--- config.mk ---
export PLATFORM = ihp-sg13g2
export DESIGN_NAME = coherence_bus_ctrl
export DESIGN_NICKNAME = d
export VERILOG_FILES = /design/src/rtl/coherence_bus_ctrl.sv
export SDC_FILE = /design/constraint.sdc
export NUM_CORES = 1
export LEC_CHECK = 0
export BUFFER_PORTS_ARGS = -buffer_cell sg13g2_buf_2
export CAP_MARGIN = 20
export CORE_MARGIN = 20
export CORE_UTILIZATION = 34
export CTS_CLUSTER_SIZE = 5
export DETAILED_ROUTE_END_ITERATION = 8
export HOLD_SLACK_MARGIN = 0.05
export PLACE_DENSITY = 0.77
export SYNTH_ARGS = -nofsm -noshare
export SYNTH_HDL_FRONTEND = slang
export SYNTH_SLANG_ARGS = --single-unit
--- constraint.sdc ---
create_clock -name CLK -period 1.2 [get_ports CLK]
set_clock_uncertainty 0.1 [all_clocks]
set_input_delay 0.24 -clock CLK [delete_from_list [all_inputs] [get_ports CLK]]
set_output_delay 0.24 -clock CLK [all_outputs]
set_load 0.01 [all_outputs]
--- src/rtl/coherence_bus_ctrl.sv ---
// MSI snooping bus controller between two dcaches and shared RAM: arbitrates
// coherence requests and victim writebacks, issues snoops, sequences 2-word fills.
module coherence_bus_ctrl #(
    parameter int CPUS  = 2,
    parameter int WORDS = 2
) (
    input  logic                  CLK,
    input  logic                  nRST,
    input  logic [CPUS-1:0]       dREN,
    input  logic [CPUS-1:0]       dWEN,
    input  logic [CPUS-1:0][31:0] daddr,
    input  logic [CPUS-1:0][31:0] dstore,
    input  logic [CPUS-1:0]       cctrans,
    input  logic [CPUS-1:0]       ccwrite,
    output logic [CPUS-1:0]       dwait,
    output logic [CPUS-1:0][31:0] dload,
    output logic [CPUS-1:0]       ccwait,
    output logic [CPUS-1:0]       ccinv,
    output logic [CPUS-1:0][31:0] ccsnoopaddr,
    output logic                  ramREN,
    output logic                  ramWEN,
    output logic [31:0]           ramaddr,
    output logic [31:0]           ramstore,
    input  logic [31:0]           ramload,
    input  logic [1:0]            ramstate
);

    typedef enum logic [2:0] {
        S_IDLE,
        S_WB,
        S_SNOOP,
        S_ACK,
        S_MEM,
        S_C2C
    } state_t;

    localparam logic LAST_W = 1'(WORDS - 1);

    state_t      r_state;
    state_t      w_state_next;
    logic        r_g;
    logic        r_w;
    logic        r_last;
    logic        w_g_next;
    logic        w_w_next;
    logic        w_last_next;
    logic        w_o;
    logic        w_gsel;
    logic        w_access;
    logic [1:0]  w_req;
    logic [31:0] w_blk_addr;

    assign w_o        = ~r_g;
    assign w_req      = cctrans | dWEN;
    // Ties go to the core that was not granted last; otherwise the lone requester.
    assign w_gsel     = (&w_req) ? ~r_last : w_req[1];
    assign w_access   = (ramstate == 2'b10);
    assign w_blk_addr = {daddr[r_g][31:3], r_w, 2'b00};

    always_ff @(posedge CLK) begin
        if (!nRST) begin
            r_state <= S_IDLE;
            r_g     <= 1'b0;
            r_w     <= 1'b0;
            r_last  <= 1'b1;
        end else begin
            r_state <= w_state_next;
            r_g     <= w_g_next;
            r_w     <= w_w_next;
            r_last  <= w_last_next;
        end
    end

    always_comb begin
        w_state_next = r_state;
        w_g_next     = r_g;
        w_w_next     = r_w;
        w_last_next  = r_last;
        unique case (r_state)
            S_IDLE: begin
                if (|w_req) begin
                    w_g_next     = w_gsel;
                    w_last_next  = w_gsel;
                    w_w_next     = 1'b0;
                    w_state_next = cctrans[w_gsel] ? S_SNOOP : S_WB;
                end
            end
            S_WB: begin
                if (w_access) w_state_next = S_IDLE;
            end
            S_SNOOP: begin
                if (cctrans[w_o]) begin
                    if (ccwrite[w_o])    w_state_next = S_C2C;
                    else if (dREN[r_g])  w_state_next = S_MEM;
                    else                 w_state_next = S_ACK;
                end
            end
            S_ACK: w_state_next = S_IDLE;
            S_MEM, S_C2C: begin
                if (w_access) begin
                    if (r_w == LAST_W) w_state_next = S_IDLE;
                    else               w_w_next     = r_w + 1'b1;
                end
            end
            default: w_state_next = S_IDLE;
        endcase
    end

    // Outputs depend only on registered state plus the live bus/core inputs.
    always_comb begin
        dwait       = '1;
        dload       = '0;
        ccwait      = '0;
        ccinv       = '0;
        ccsnoopaddr = '0;
        ramREN      = 1'b0;
        ramWEN      = 1'b0;
        ramaddr     = '0;
        ramstore    = '0;
        unique case (r_state)
            S_WB: begin
                ramWEN   = 1'b1;
                ramaddr  = daddr[r_g];
                ramstore = dstore[r_g];
                if (w_access) dwait[r_g] = 1'b0;
            end
            S_SNOOP: begin
                ccwait[w_o]      = 1'b1;
                ccinv[w_o]       = ccwrite[r_g];
                ccsnoopaddr[w_o] = w_blk_addr;
            end
            S_ACK: begin
                ccwait[w_o]      = 1'b1;
                ccsnoopaddr[w_o] = w_blk_addr;
                dwait[r_g]       = 1'b0;
            end
            S_MEM: begin
                ccwait[w_o]      = 1'b1;
                ccsnoopaddr[w_o] = w_blk_addr;
                ramREN           = 1'b1;
                ramaddr          = w_blk_addr;
                dload[r_g]       = ramload;
                if (w_access) dwait[r_g] = 1'b0;
            end
            S_C2C: begin
                // Dirty snooper feeds the requester and RAM in the same cycle.
                ccwait[w_o]      = 1'b1;
                ccinv[w_o]       = ccwrite[r_g];
                ccsnoopaddr[w_o] = w_blk_addr;
                dload[r_g]       = dstore[w_o];
                ramWEN           = 1'b1;
                ramaddr          = w_blk_addr;
                ramstore         = dstore[w_o];
                if (w_access) dwait = '0;
            end
            default: ;
        endcase
    end

endmodule

==> results of run 1 <==
==> flip-flops by register name (all words and copies together), names as in the netlist <==
| signal | flops |
|---|---|
| r_state | 3 |
| r_w | 1 |
| r_last | 1 |
| r_g | 1 |
==> cells in the final DEF (no fill, tap or decap), types with 2 or more instances in the layout <==
cell type / netlist / final
nor2b_1: 11 / 10
nand2b_1: 34 / 33
buf_8: 11 / 47
nor2b_2: 1 / 2
o21ai_1: 6 / 6
nor2_1: 66 / 60
buf_16: 7 / 13
buf_2: 11 / 383
nor2_2: 1 / 7
a21oi_2: 44 / 95
dfrbpq_2: 0 / 3
tiehi: 1 / 6
inv_1: 3 / 3
a21oi_1: 89 / 38
xnor2_1: 2 / 2
nor3_2: 1 / 4
inv_8: 2 / 2
buf_1: 24 / 46
nand2_1: 117 / 84
tielo: 1 / 4
a22oi_1: 5 / 5
and2_1: 2 / 2
nand2_2: 81 / 114
buf_4: 4 / 17
dfrbpq_1: 6 / 3
a21o_1: 3 / 3
mux2_1: 2 / 2
==> Yosys cell counts (all sizes together) <==
cell / instances
a21o: 3
a21oi: 133
a22oi: 5
and2: 3
and3: 2
buf: 57
dfrbpq: 6
inv: 5
mux2: 2
nand2: 198
nand2b: 34
nand3: 1
nand3b: 1
nand4: 1
nor2: 67
nor2b: 12
nor3: 5
nor4: 1
o21ai: 6
or3: 1
tiehi: 1
tielo: 1
xnor2: 2
xor2: 1
==> layer usage <==
| layer | wire length, µm | global-route usage (%) | part of all wire [%] | vias to the layer above |
|---|---|---|---|---|
| Metal1 | - | - | - | 2673 |
| Metal2 | 14490 | 29.79 | 50 | 2440 |
| Metal3 | 13090 | 19.79 | 45 | 236 |
| Metal4 | 1527 | 0 | 5.2 | 2 |
| Metal5 | 4 | 0 | 0.014 | - |
==> final timing paths <==
check,end,slack [ns],from,depth (start not counted)
setup / recovery,dload[10],-0.27,r_state[1],9
hold / removal,r_last,0.16,nRST,2
setup reg to reg,r_state[0],-0.06,r_state[1],9
hold reg to reg,r_w,0.27,r_w,2
==> worst max-delay path: stages, from the launching register on <==
cell and delay [ns]:
dfrbpq_2 0.21, inv_8 0.03, nand2_2 0.09, inv_8 0.03, and2_2 0.18, buf_8 0.13, buf_1 0.08, nand2_2 0.05
a21oi_2 0.07, buf_2 0.11
==> logic make-up after synthesis <==
group                     Yosys count  synth area share, %
xor gates and xnor gates            3               0.7574
DFF                                 6                5.112
muxes                               2               0.6311
AOI/OAI and AO/OA                 147                27.70
and+or+nand+nor                   326                48.82
buffers and inverters              62                16.73
other                               2               0.2525
==> cell type report <==
type / count / area [µm²] / area share (%)
Tie cell: 10 / 72.58 / 0.6534
Multi-Input combinational cell: 478 / 4930 / 44.38
Sequential cell: 6 / 299.4 / 2.695
Timing Repair Buffer: 503 / 5710 / 51.40
Inverter: 5 / 52.62 / 0.4737
Clock buffer: 3 / 43.55 / 0.3920
==> repair_timing <==
action | in CTS | in global routing
gates resized for setup | 62 | 56
setup endpoints to repair | 198 | 198
pin swaps | 52 | 23
setup buffers | 12 | 15
==> metrics by stage <==
| step | cells | setup slack, ns |
|---|---|---|
| after global routing | 1005 | -0.3355 |
| after CTS | 991 | -0.2442 |
| after global placement | 976 | -0.05520 |
| final | 1005 | -0.2683 |
| after floorplan | 556 | -0.02908 |
| after detailed placement | 976 | -0.08889 |
==> power by group through the flow <==
| stage | Sequential (mW) | Combinational, mW | Clock (mW) |
|---|---|---|---|
| finish | 0.408 | 6.32 | 0.135 |
| global route | 0.413 | 6.71 | 0.148 |
| CTS | 0.404 | 5.73 | 0.140 |
| detailed placement | 0.407 | 5.18 | 0 |
| global placement | 0.405 | 5.11 | 0 |
| floorplan | 0.390 | 2.69 | 0 |
==> results.txt, run 1 <==
DRC: 0
Die Ht: 170.0 µm
cell area power density: 618.2 mW/mm²
share of total power in the clock network: 2.0%
DRT Wirelength: 29,120 µm
Fin. Hold Viols: 0
clock sink count: 6
Worst-path clk slew: 0.03 ns
critical path endpoint category: output port
Routed wire per std cell: 28.97 µm
Critical Path AT: 1.13 ns
Worst Setup Slack, final: -0.2683 ns
Final nets: 1,179
Setup CP Type: reg2out
Final Cycle Share: 122.4%
Yosys top cell by area: nand2_2
final setup vio count: 198
Leak: 432.2 nW
Root Driver: buf_4
Well Taps: 0
die width: 170.0 µm
average size of a mapped cell: 10.49 µm²
slew margin rel.: 92.40%
Reg power frac: 5.9%
I/O Buffers: 367
top cell type's share of synthesized area: 15.34%
combinational power share: 92.1%
Synth-to-Final Area Change: 93.18%
antenna-violating nets left: 0
instance area at placement: 0.01006 mm²
Starting Density: 35.57%
die area: 0.02892 mm²
CP startpoint kind: flop
# fillers: 844
CTS tree: done
Syn Std Cell Area: 0.005750 mm²
pin count of the biggest net entering global routing: 9
ratio of cells with drive above 1 in the final layout: 68.76%
Max Slew Vio Count: 0
total global routing overflow: 0
Max H-tree Level: 1
status: finished with violations
dpl hpwl: 24,020 µm
initial antenna violation count: 0
Clock Latency Late Sink: 0.16 ns
HP Class: in2reg
Synth Warn #: 1
Worst VDD drop: 8.887 mV
Rows: 33
ANT cells: 0
number of global-route vias before repair: 5,147
Core ar.: 0.01617 mm²
Synth area leaders: nand2_2 (15%), nand2_1 (15%), a21oi_1 (14%)
WP data required: 0.86 ns
Highest Clock Rate: 681.1 MHz
total power: 6.867 mW
hold_buf cts: 0
Sw Ratio: 45.28%
cell-internal power: 3.758 mW
min Tclk post-route: 1.468 ns
Syn Inst Count: 548
CTS buffer count: 3
Via density: 5.324
Routability Congestion: 0.6366
failing checks: negative setup slack
Slew @ Worst Pin: 0.1905 ns
hold slack: 0.1580 ns
Seq/Total Area, Yosys: 5.112%
post-synthesis register bit count: 6
Final Core Density: 68.71%
Switch Pwr: 3.109 mW
clock buffer depth: 2
RSZ-0062 raised after global routing: yes
Yosys cell types: 36
Finished Cell Area: 0.01111 mm²
global-route wire length before repair: 38,890 µm
Ports: 372
via count: 5,351
Max FO, Critical Path: 7
Initial DRC Count: 337
max-fanout violation count: 0
Total GRT Usage: 12.11%
setup TNS: -37.60 ns
maxcap violations: 0
Initial DRT Pass Iterations: 4
Note: power is estimated with default switching activity, not from simulation.
==> run 2, diff against run 1 <==
--- a/config.mk
+++ b/config.mk
@@ -16,3 +16,4 @@
 export SYNTH_ARGS = -nofsm -noshare
 export SYNTH_HDL_FRONTEND = slang
 export SYNTH_SLANG_ARGS = --single-unit
+export TNS_END_PERCENT = 30
==> run 2 against run 1 <==
Compared with the run above: the run still ends with negative setup slack unresolved; register-to-register slack worse by 0.02 ns; sequential power rose by 2%; cell area grew 0.91%; routed wire length is 2.7% higher; global-route usage increased by 0.63 points; critical path depth did not move; core utilization rose by 0.63 points.
==> results.txt, run 2 (synthesized netlist as in run 1, its figures left out) <==
max-fanout violation count: 0 (unchanged)
cell-internal power: 3.669 mW (-2.4%)
Worst VDD drop: 10.36 mV (+17%)
Routability Congestion: 0.6439 (+1.1%)
CP startpoint kind: flop
slowest CP cell: dfrbpq_2
Worst Setup Slack, final: -0.2391 ns (+0.02919 ns)
Synth-to-Final Area Change: 94.95%
slew margin rel.: 93.12% (+0.72 points)
leading cell type in the layout, fill and taps excluded: buf_2
Initial DRT Pass Iterations: 5 (+1)
pin count of the biggest net entering global routing: 9 (unchanged)
Worst-path clk slew: 0.03 ns (about the same)
ratio of cells with drive above 1 in the final layout: 71.71% (+3.0 points)
Max H-tree Level: 1 (unchanged)
CTS buffer count: 3 (unchanged)
combinational power share: 91.7% (-0.4 points)
Sw Ratio: 46.05% (+0.77 points)
Ports: 372 (unchanged)
Critical Path, Cell by Cell: inv_8 > nand2_2 > inv_8 > and2_2 > buf_8 > buf_16 > nand2_2 > a21oi_2 > buf_2
Reg power frac: 6.1% (+0.2 points)
failing checks: negative setup slack
Stages on worst setup path: 9 (unchanged)
Fin. Hold Viols: 0 (unchanged)
HP Class: in2reg
DRT Wirelength: 29,900 µm (+2.7%)
final setup vio count: 197 (-0.51%)
Via density: 5.439 (+2.2%)
total power: 6.802 mW (-0.95%)
total global routing overflow: 0 (unchanged)
I/O Buffers: 367 (unchanged)
maxcap violations: 0 (unchanged)
Total GRT Usage: 12.74% (+0.63 points)
clock sink count: 6 (unchanged)
clock buffer depth: 2 (unchanged)
Switch Pwr: 3.132 mW (+0.74%)
Root Driver: buf_4
Clock Latency Late Sink: 0.16 ns (about the same)
via count: 5,461 (+2.1%)
CTS tree: done
Well Taps: 0 (unchanged)
RSZ-0062 raised after global routing: yes
antenna-violating nets left: 0 (unchanged)
ANT cells: 0 (unchanged)
Starting Density: 35.57% (unchanged)
Final Core Density: 69.34% (+0.63 points)
WP data required: 0.86 ns (about the same)
WHS Path Cells: 2 (unchanged)
min Tclk post-route: 1.439 ns (-0.02919 ns)
Highest Clock Rate: 694.9 MHz (+2.0%)
CP bufs+invs: 5 (unchanged)
share of total power in the clock network: 2.2% (+0.2 points)
dpl hpwl: 24,840 µm (+3.4%)
Initial DRC Count: 354 (+5.0%)
Final nets: 1,177 (-0.17%)
Critical Path AT: 1.10 ns (-0.03 ns)
Top reg by flops: r_state
initial antenna violation count: 0 (unchanged)
R2R cell count: 8 (-1)
global-route wire length before repair: 40,460 µm (+4.0%)
DRC: 0 (unchanged)
Slew @ Worst Pin: 0.1724 ns (-0.01807 ns)
Max FO, Critical Path: 8 (+1)
Rows: 33 (unchanged)
Largest register FFs: 3 (unchanged)
status: finished with violations
Die Ht: 170.0 µm (unchanged)
Crit path max-delay family: buffers and inverters
critical path endpoint category: output port
cell area power density: 606.8 mW/mm² (-1.8%)
Core ar.: 0.01617 mm² (unchanged)
most frequent cells in the layout: buf_2 (391), nand2_2 (112), a21oi_2 (105)
Max Slew Vio Count: 0 (unchanged)
number of global-route vias before repair: 5,187 (+0.78%)
Leak: 433.5 nW (+0.29%)
Final Cycle Share: 119.9% (-2.4 points)
die width: 170.0 µm (unchanged)
hold_buf cts: 0 (unchanged)
Routed wire per std cell: 29.78 µm (+2.8%)
slowest cell delay on critical path: 0.21 ns (about the same)
Setup CP Type: reg2out
die area: 0.02892 mm² (unchanged)
[run 2: per-stage QoR]
step           setup TNS (ns)  hold slack [ns]  setup WS, ns  instance area [µm²]  cells
6_report               -33.29           0.1554       -0.2391                11210   1004
5_1_grt                -44.97           0.1657       -0.2873                11210   1004
4_1_cts                -32.20           0.1524       -0.2174                10690    993
3_5_place_dp           -6.761           0.2593       -0.1294                 9914    975
3_3_place_gp           -4.015           0.2386      -0.06383                 9914    975
2_1_floorplan          -1.477           0.2013      -0.02962                 6007    556
[run 2: path summary, 6_finish.rpt]
path / slack (ns) / from / end
max: -0.24 / r_state[1] / dload[45]
min: 0.16 / nRST / r_last
max reg2reg: -0.08 / r_state[1] / r_state[2]
min reg2reg: 0.28 / r_last / r_last
[run 2: timing repair]
| action | 4_1_cts | 5_1_grt |
|---|---|---|
| setup endpoints to repair | 198 | 198 |
| setup buffers | 15 | 11 |
| resized for setup | 94 | 72 |
| pin swaps | 80 | 16 |
[run 2: layout make-up]
class | instances | area (µm²)
Timing Repair Buffer | 501 | 5701
Fill cell | 821 | 4957
Inverter | 5 | 52.62
Sequential cell | 6 | 299.4
Multi-Input combinational cell | 478 | 5033
Tie cell | 10 | 72.58
Clock buffer | 4 | 50.80
[run 2: metal layers]
| layer | wire [µm] | track usage [%] |
|---|---|---|
| Metal4 | 1562 | 0.7312 |
| Metal3 | 13260 | 19.80 |
| Metal5 | 15 | 0 |
| Metal2 | 15060 | 31.93 |
[run 2: power groups by stage]
stage | registers, mW | clock network [mW] | logic [mW]
2_1_floorplan | 0.390 | 0 | 2.69
3_3_place_gp | 0.410 | 0 | 4.99
3_5_place_dp | 0.412 | 0 | 5.05
4_1_cts | 0.412 | 0.153 | 5.67
5_1_grt | 0.419 | 0.162 | 6.60
6_report | 0.415 | 0.150 | 6.24
==> run 3, diff against run 2 <==
==> constraint.sdc (replaced) <==
create_clock -name CLK -period 1.2 [get_ports CLK]
set_clock_uncertainty 0.1 [all_clocks]
set_input_delay 0.12 -clock CLK [delete_from_list [all_inputs] [get_ports CLK]]
set_output_delay 0.12 -clock CLK [all_outputs]
set_load 0.01 [all_outputs]
==> run 3 against run 2 <==
Compared with the run above: the run still ends with negative setup slack unresolved; non-clock buffer count is 13 lower; clock-buffer cell count shrank 1; global-route usage decreased by 0.94 points.
==> results.txt, run 3 (synthesized netlist as in run 1, its figures left out) <==
maxcap violations: 0 (unchanged)
Max FO, Critical Path: 8 (unchanged)
Routed wire per std cell: 28.27 µm (-5.1%)
CP startpoint kind: flop
slew margin rel.: 91.66% (-1.5 points)
initial antenna violation count: 0 (unchanged)
Slew @ Worst Pin: 0.2091 ns (+0.03664 ns)
critical path endpoint category: output port
number of global-route vias before repair: 4,868 (-6.1%)
Rows: 33 (unchanged)
failing checks: negative setup slack
setup TNS: -15.20 ns (+18.10 ns)
Final Core Density: 66.35% (-3.0 points)
clock sink count: 6 (unchanged)
Finished Cell Area: 0.01073 mm² (-4.3%)
dpl hpwl: 23,770 µm (-4.3%)
Worst R2R End: r_state[2]
Routability Congestion: 0.6367 (-1.1%)
Highest Clock Rate: 728.4 MHz (+4.8%)
leading cell type in the layout, fill and taps excluded: buf_2
most frequent cells in the layout: buf_2 (388), nand2_2 (130), a21oi_2 (90)
DRC: 0 (unchanged)
Initial DRC Count: 256 (-28%)
Max Slew Vio Count: 0 (unchanged)
Worst Setup Slack, final: -0.1729 ns (+0.06625 ns)
cell area power density: 562.8 mW/mm² (-7.3%)
CTS buffer count: 3 (unchanged)
Worst VDD drop: 22.36 mV (+120%)
die width: 170.0 µm (unchanged)
Worst-path clk slew: 0.04 ns (about the same)
max-fanout violation count: 0 (unchanged)
die area: 0.02892 mm² (unchanged)
min Tclk post-route: 1.373 ns (-0.06624 ns)
CP bufs+invs: 6 (+1)
Critical Path, Cell by Cell: inv_8 > nand2_2 > inv_8 > and2_2 > buf_8 > buf_16 > buf_16 > nand2_2 > a21oi_2 > buf_2
ratio of cells with drive above 1 in the final layout: 69.39% (-2.3 points)
Top reg by flops: r_state
Critical Path AT: 1.15 ns (+0.05 ns)
WHS Path Cells: 4 (+2)
CTS tree: done
Leak: 444.7 nW (+2.6%)
slowest cell delay on critical path: 0.21 ns (about the same)
total global routing overflow: 0 (unchanged)
Stages on worst setup path: 10 (+1)
Ports: 372 (unchanged)
hold slack: 0.1180 ns (-0.03742 ns)
WP data required: 0.98 ns (+0.12 ns)
clock buffer depth: 2 (unchanged)
R2R cell count: 9 (+1)
Well Taps: 0 (unchanged)
R2R Path Start: r_state[1]
FF-to-FF setup slack: -0.13 ns (-0.05 ns)
Die Ht: 170.0 µm (unchanged)
WL Metal2: 15,040 µm (-0.14%)
crit path capture: dload[46]
status: finished with violations
via count: 5,211 (-4.6%)
Max H-tree Level: 1 (unchanged)
Root Driver: buf_4
antenna-violating nets left: 0 (unchanged)
Placed Cells incl. Taps: 968 (-0.72%)
RSZ-0062 raised after global routing: yes
Final Cycle Share: 114.4% (-5.5 points)
pin count of the biggest net entering global routing: 9 (unchanged)
Setup CP Type: reg2out
fin cells: 990 (-1.4%)
Crit path max-delay family: buffers and inverters
Metal3 wire len: 12,060 µm (-9.1%)
DRT Wirelength: 27,990 µm (-6.4%)
Total GRT Usage: 11.80% (-0.94 points)
final setup vio count: 189 (-4.1%)
global-route wire length before repair: 37,710 µm (-6.8%)
Final nets: 1,164 (-1.1%)
I/O Buffers: 367 (unchanged)
Via density: 5.264 (-3.2%)
Fin. Hold Viols: 0 (unchanged)
ANT cells: 0 (unchanged)
slowest CP cell: dfrbpq_2
crit path from: r_state[1]
Synth-to-Final Area Change: 86.56%
Core ar.: 0.01617 mm² (unchanged)
Starting Density: 35.57% (unchanged)
Routed Metal4 length: 884 µm (-43%)
instance area at placement: 0.009576 mm² (-3.4%)
total power: 6.037 mW (-11%)
Largest register FFs: 3 (unchanged)
Initial DRT Pass Iterations: 4 (-1)
Clock Latency Late Sink: 0.16 ns (about the same)
HP Class: in2reg
pre-CTS setup slack: -0.2552 ns (-0.1258 ns)
run 3: changes by cell type in the layout (fill, tap and decap cells not counted), sizes merged:
cell and change:
buf -15, dlygate4sd3 +1
run 3: worst min-delay path by stage:
stage                     start  endpoint  slack [ns]
CTS                 ramstate[0]       r_w        0.11
finish              ramstate[0]       r_w        0.12
global placement           nRST    r_last        0.20
global route        ramstate[0]       r_w        0.12
floorplan               dWEN[0]       r_g        0.19
detailed placement         nRST    r_last        0.20
run 3: per-layer routing:
| layer | GRT usage (%) | part of all wire, % |
|---|---|---|
| Metal3 | 18.24 | 43 |
| Metal2 | 30.28 | 54 |
| Metal5 | 0 | 0.0036 |
| Metal4 | 0.1113 | 3.2 |
run 3: area by class of cell:
| type | instances | area [µm²] |
|---|---|---|
| Clock buffer | 3 | 43.55 |
| Fill cell | 875 | 5440 |
| Inverter | 5 | 52.62 |
| Multi-Input combinational cell | 478 | 4921 |
| Sequential cell | 6 | 299.4 |
| Tie cell | 10 | 72.58 |
| Timing Repair Buffer | 488 | 5338 |
run 3: worst register-to-register path: stages, from the launching register on:
cell and delay, ns:
dfrbpq_2 0.22, buf_4 0.14, nor2b_2 0.06, buf_2 0.08, buf_1 0.06, buf_1 0.06
a22oi_1 0.08, and3_2 0.18, mux2_1 0.16, and2_1 0.07
run 3: report_power, final:
| group | internal, mW | switching (mW) |
|---|---|---|
| clock | 0.0912 | 0.0566 |
| sequential | 0.361 | 0.0504 |
| combinational | 2.66 | 2.81 |
| total | 3.12 | 2.92 |
run 3: what timing repair did:
item | in CTS | in global routing
resized for setup | 100 | 69
setup buffers | 12 | 7
endpoints found under the setup margin | 197 | 197
endpoints found under the hold margin | 1 | 0
pin swaps | 50 | 39
hold buffers | 1 | 0
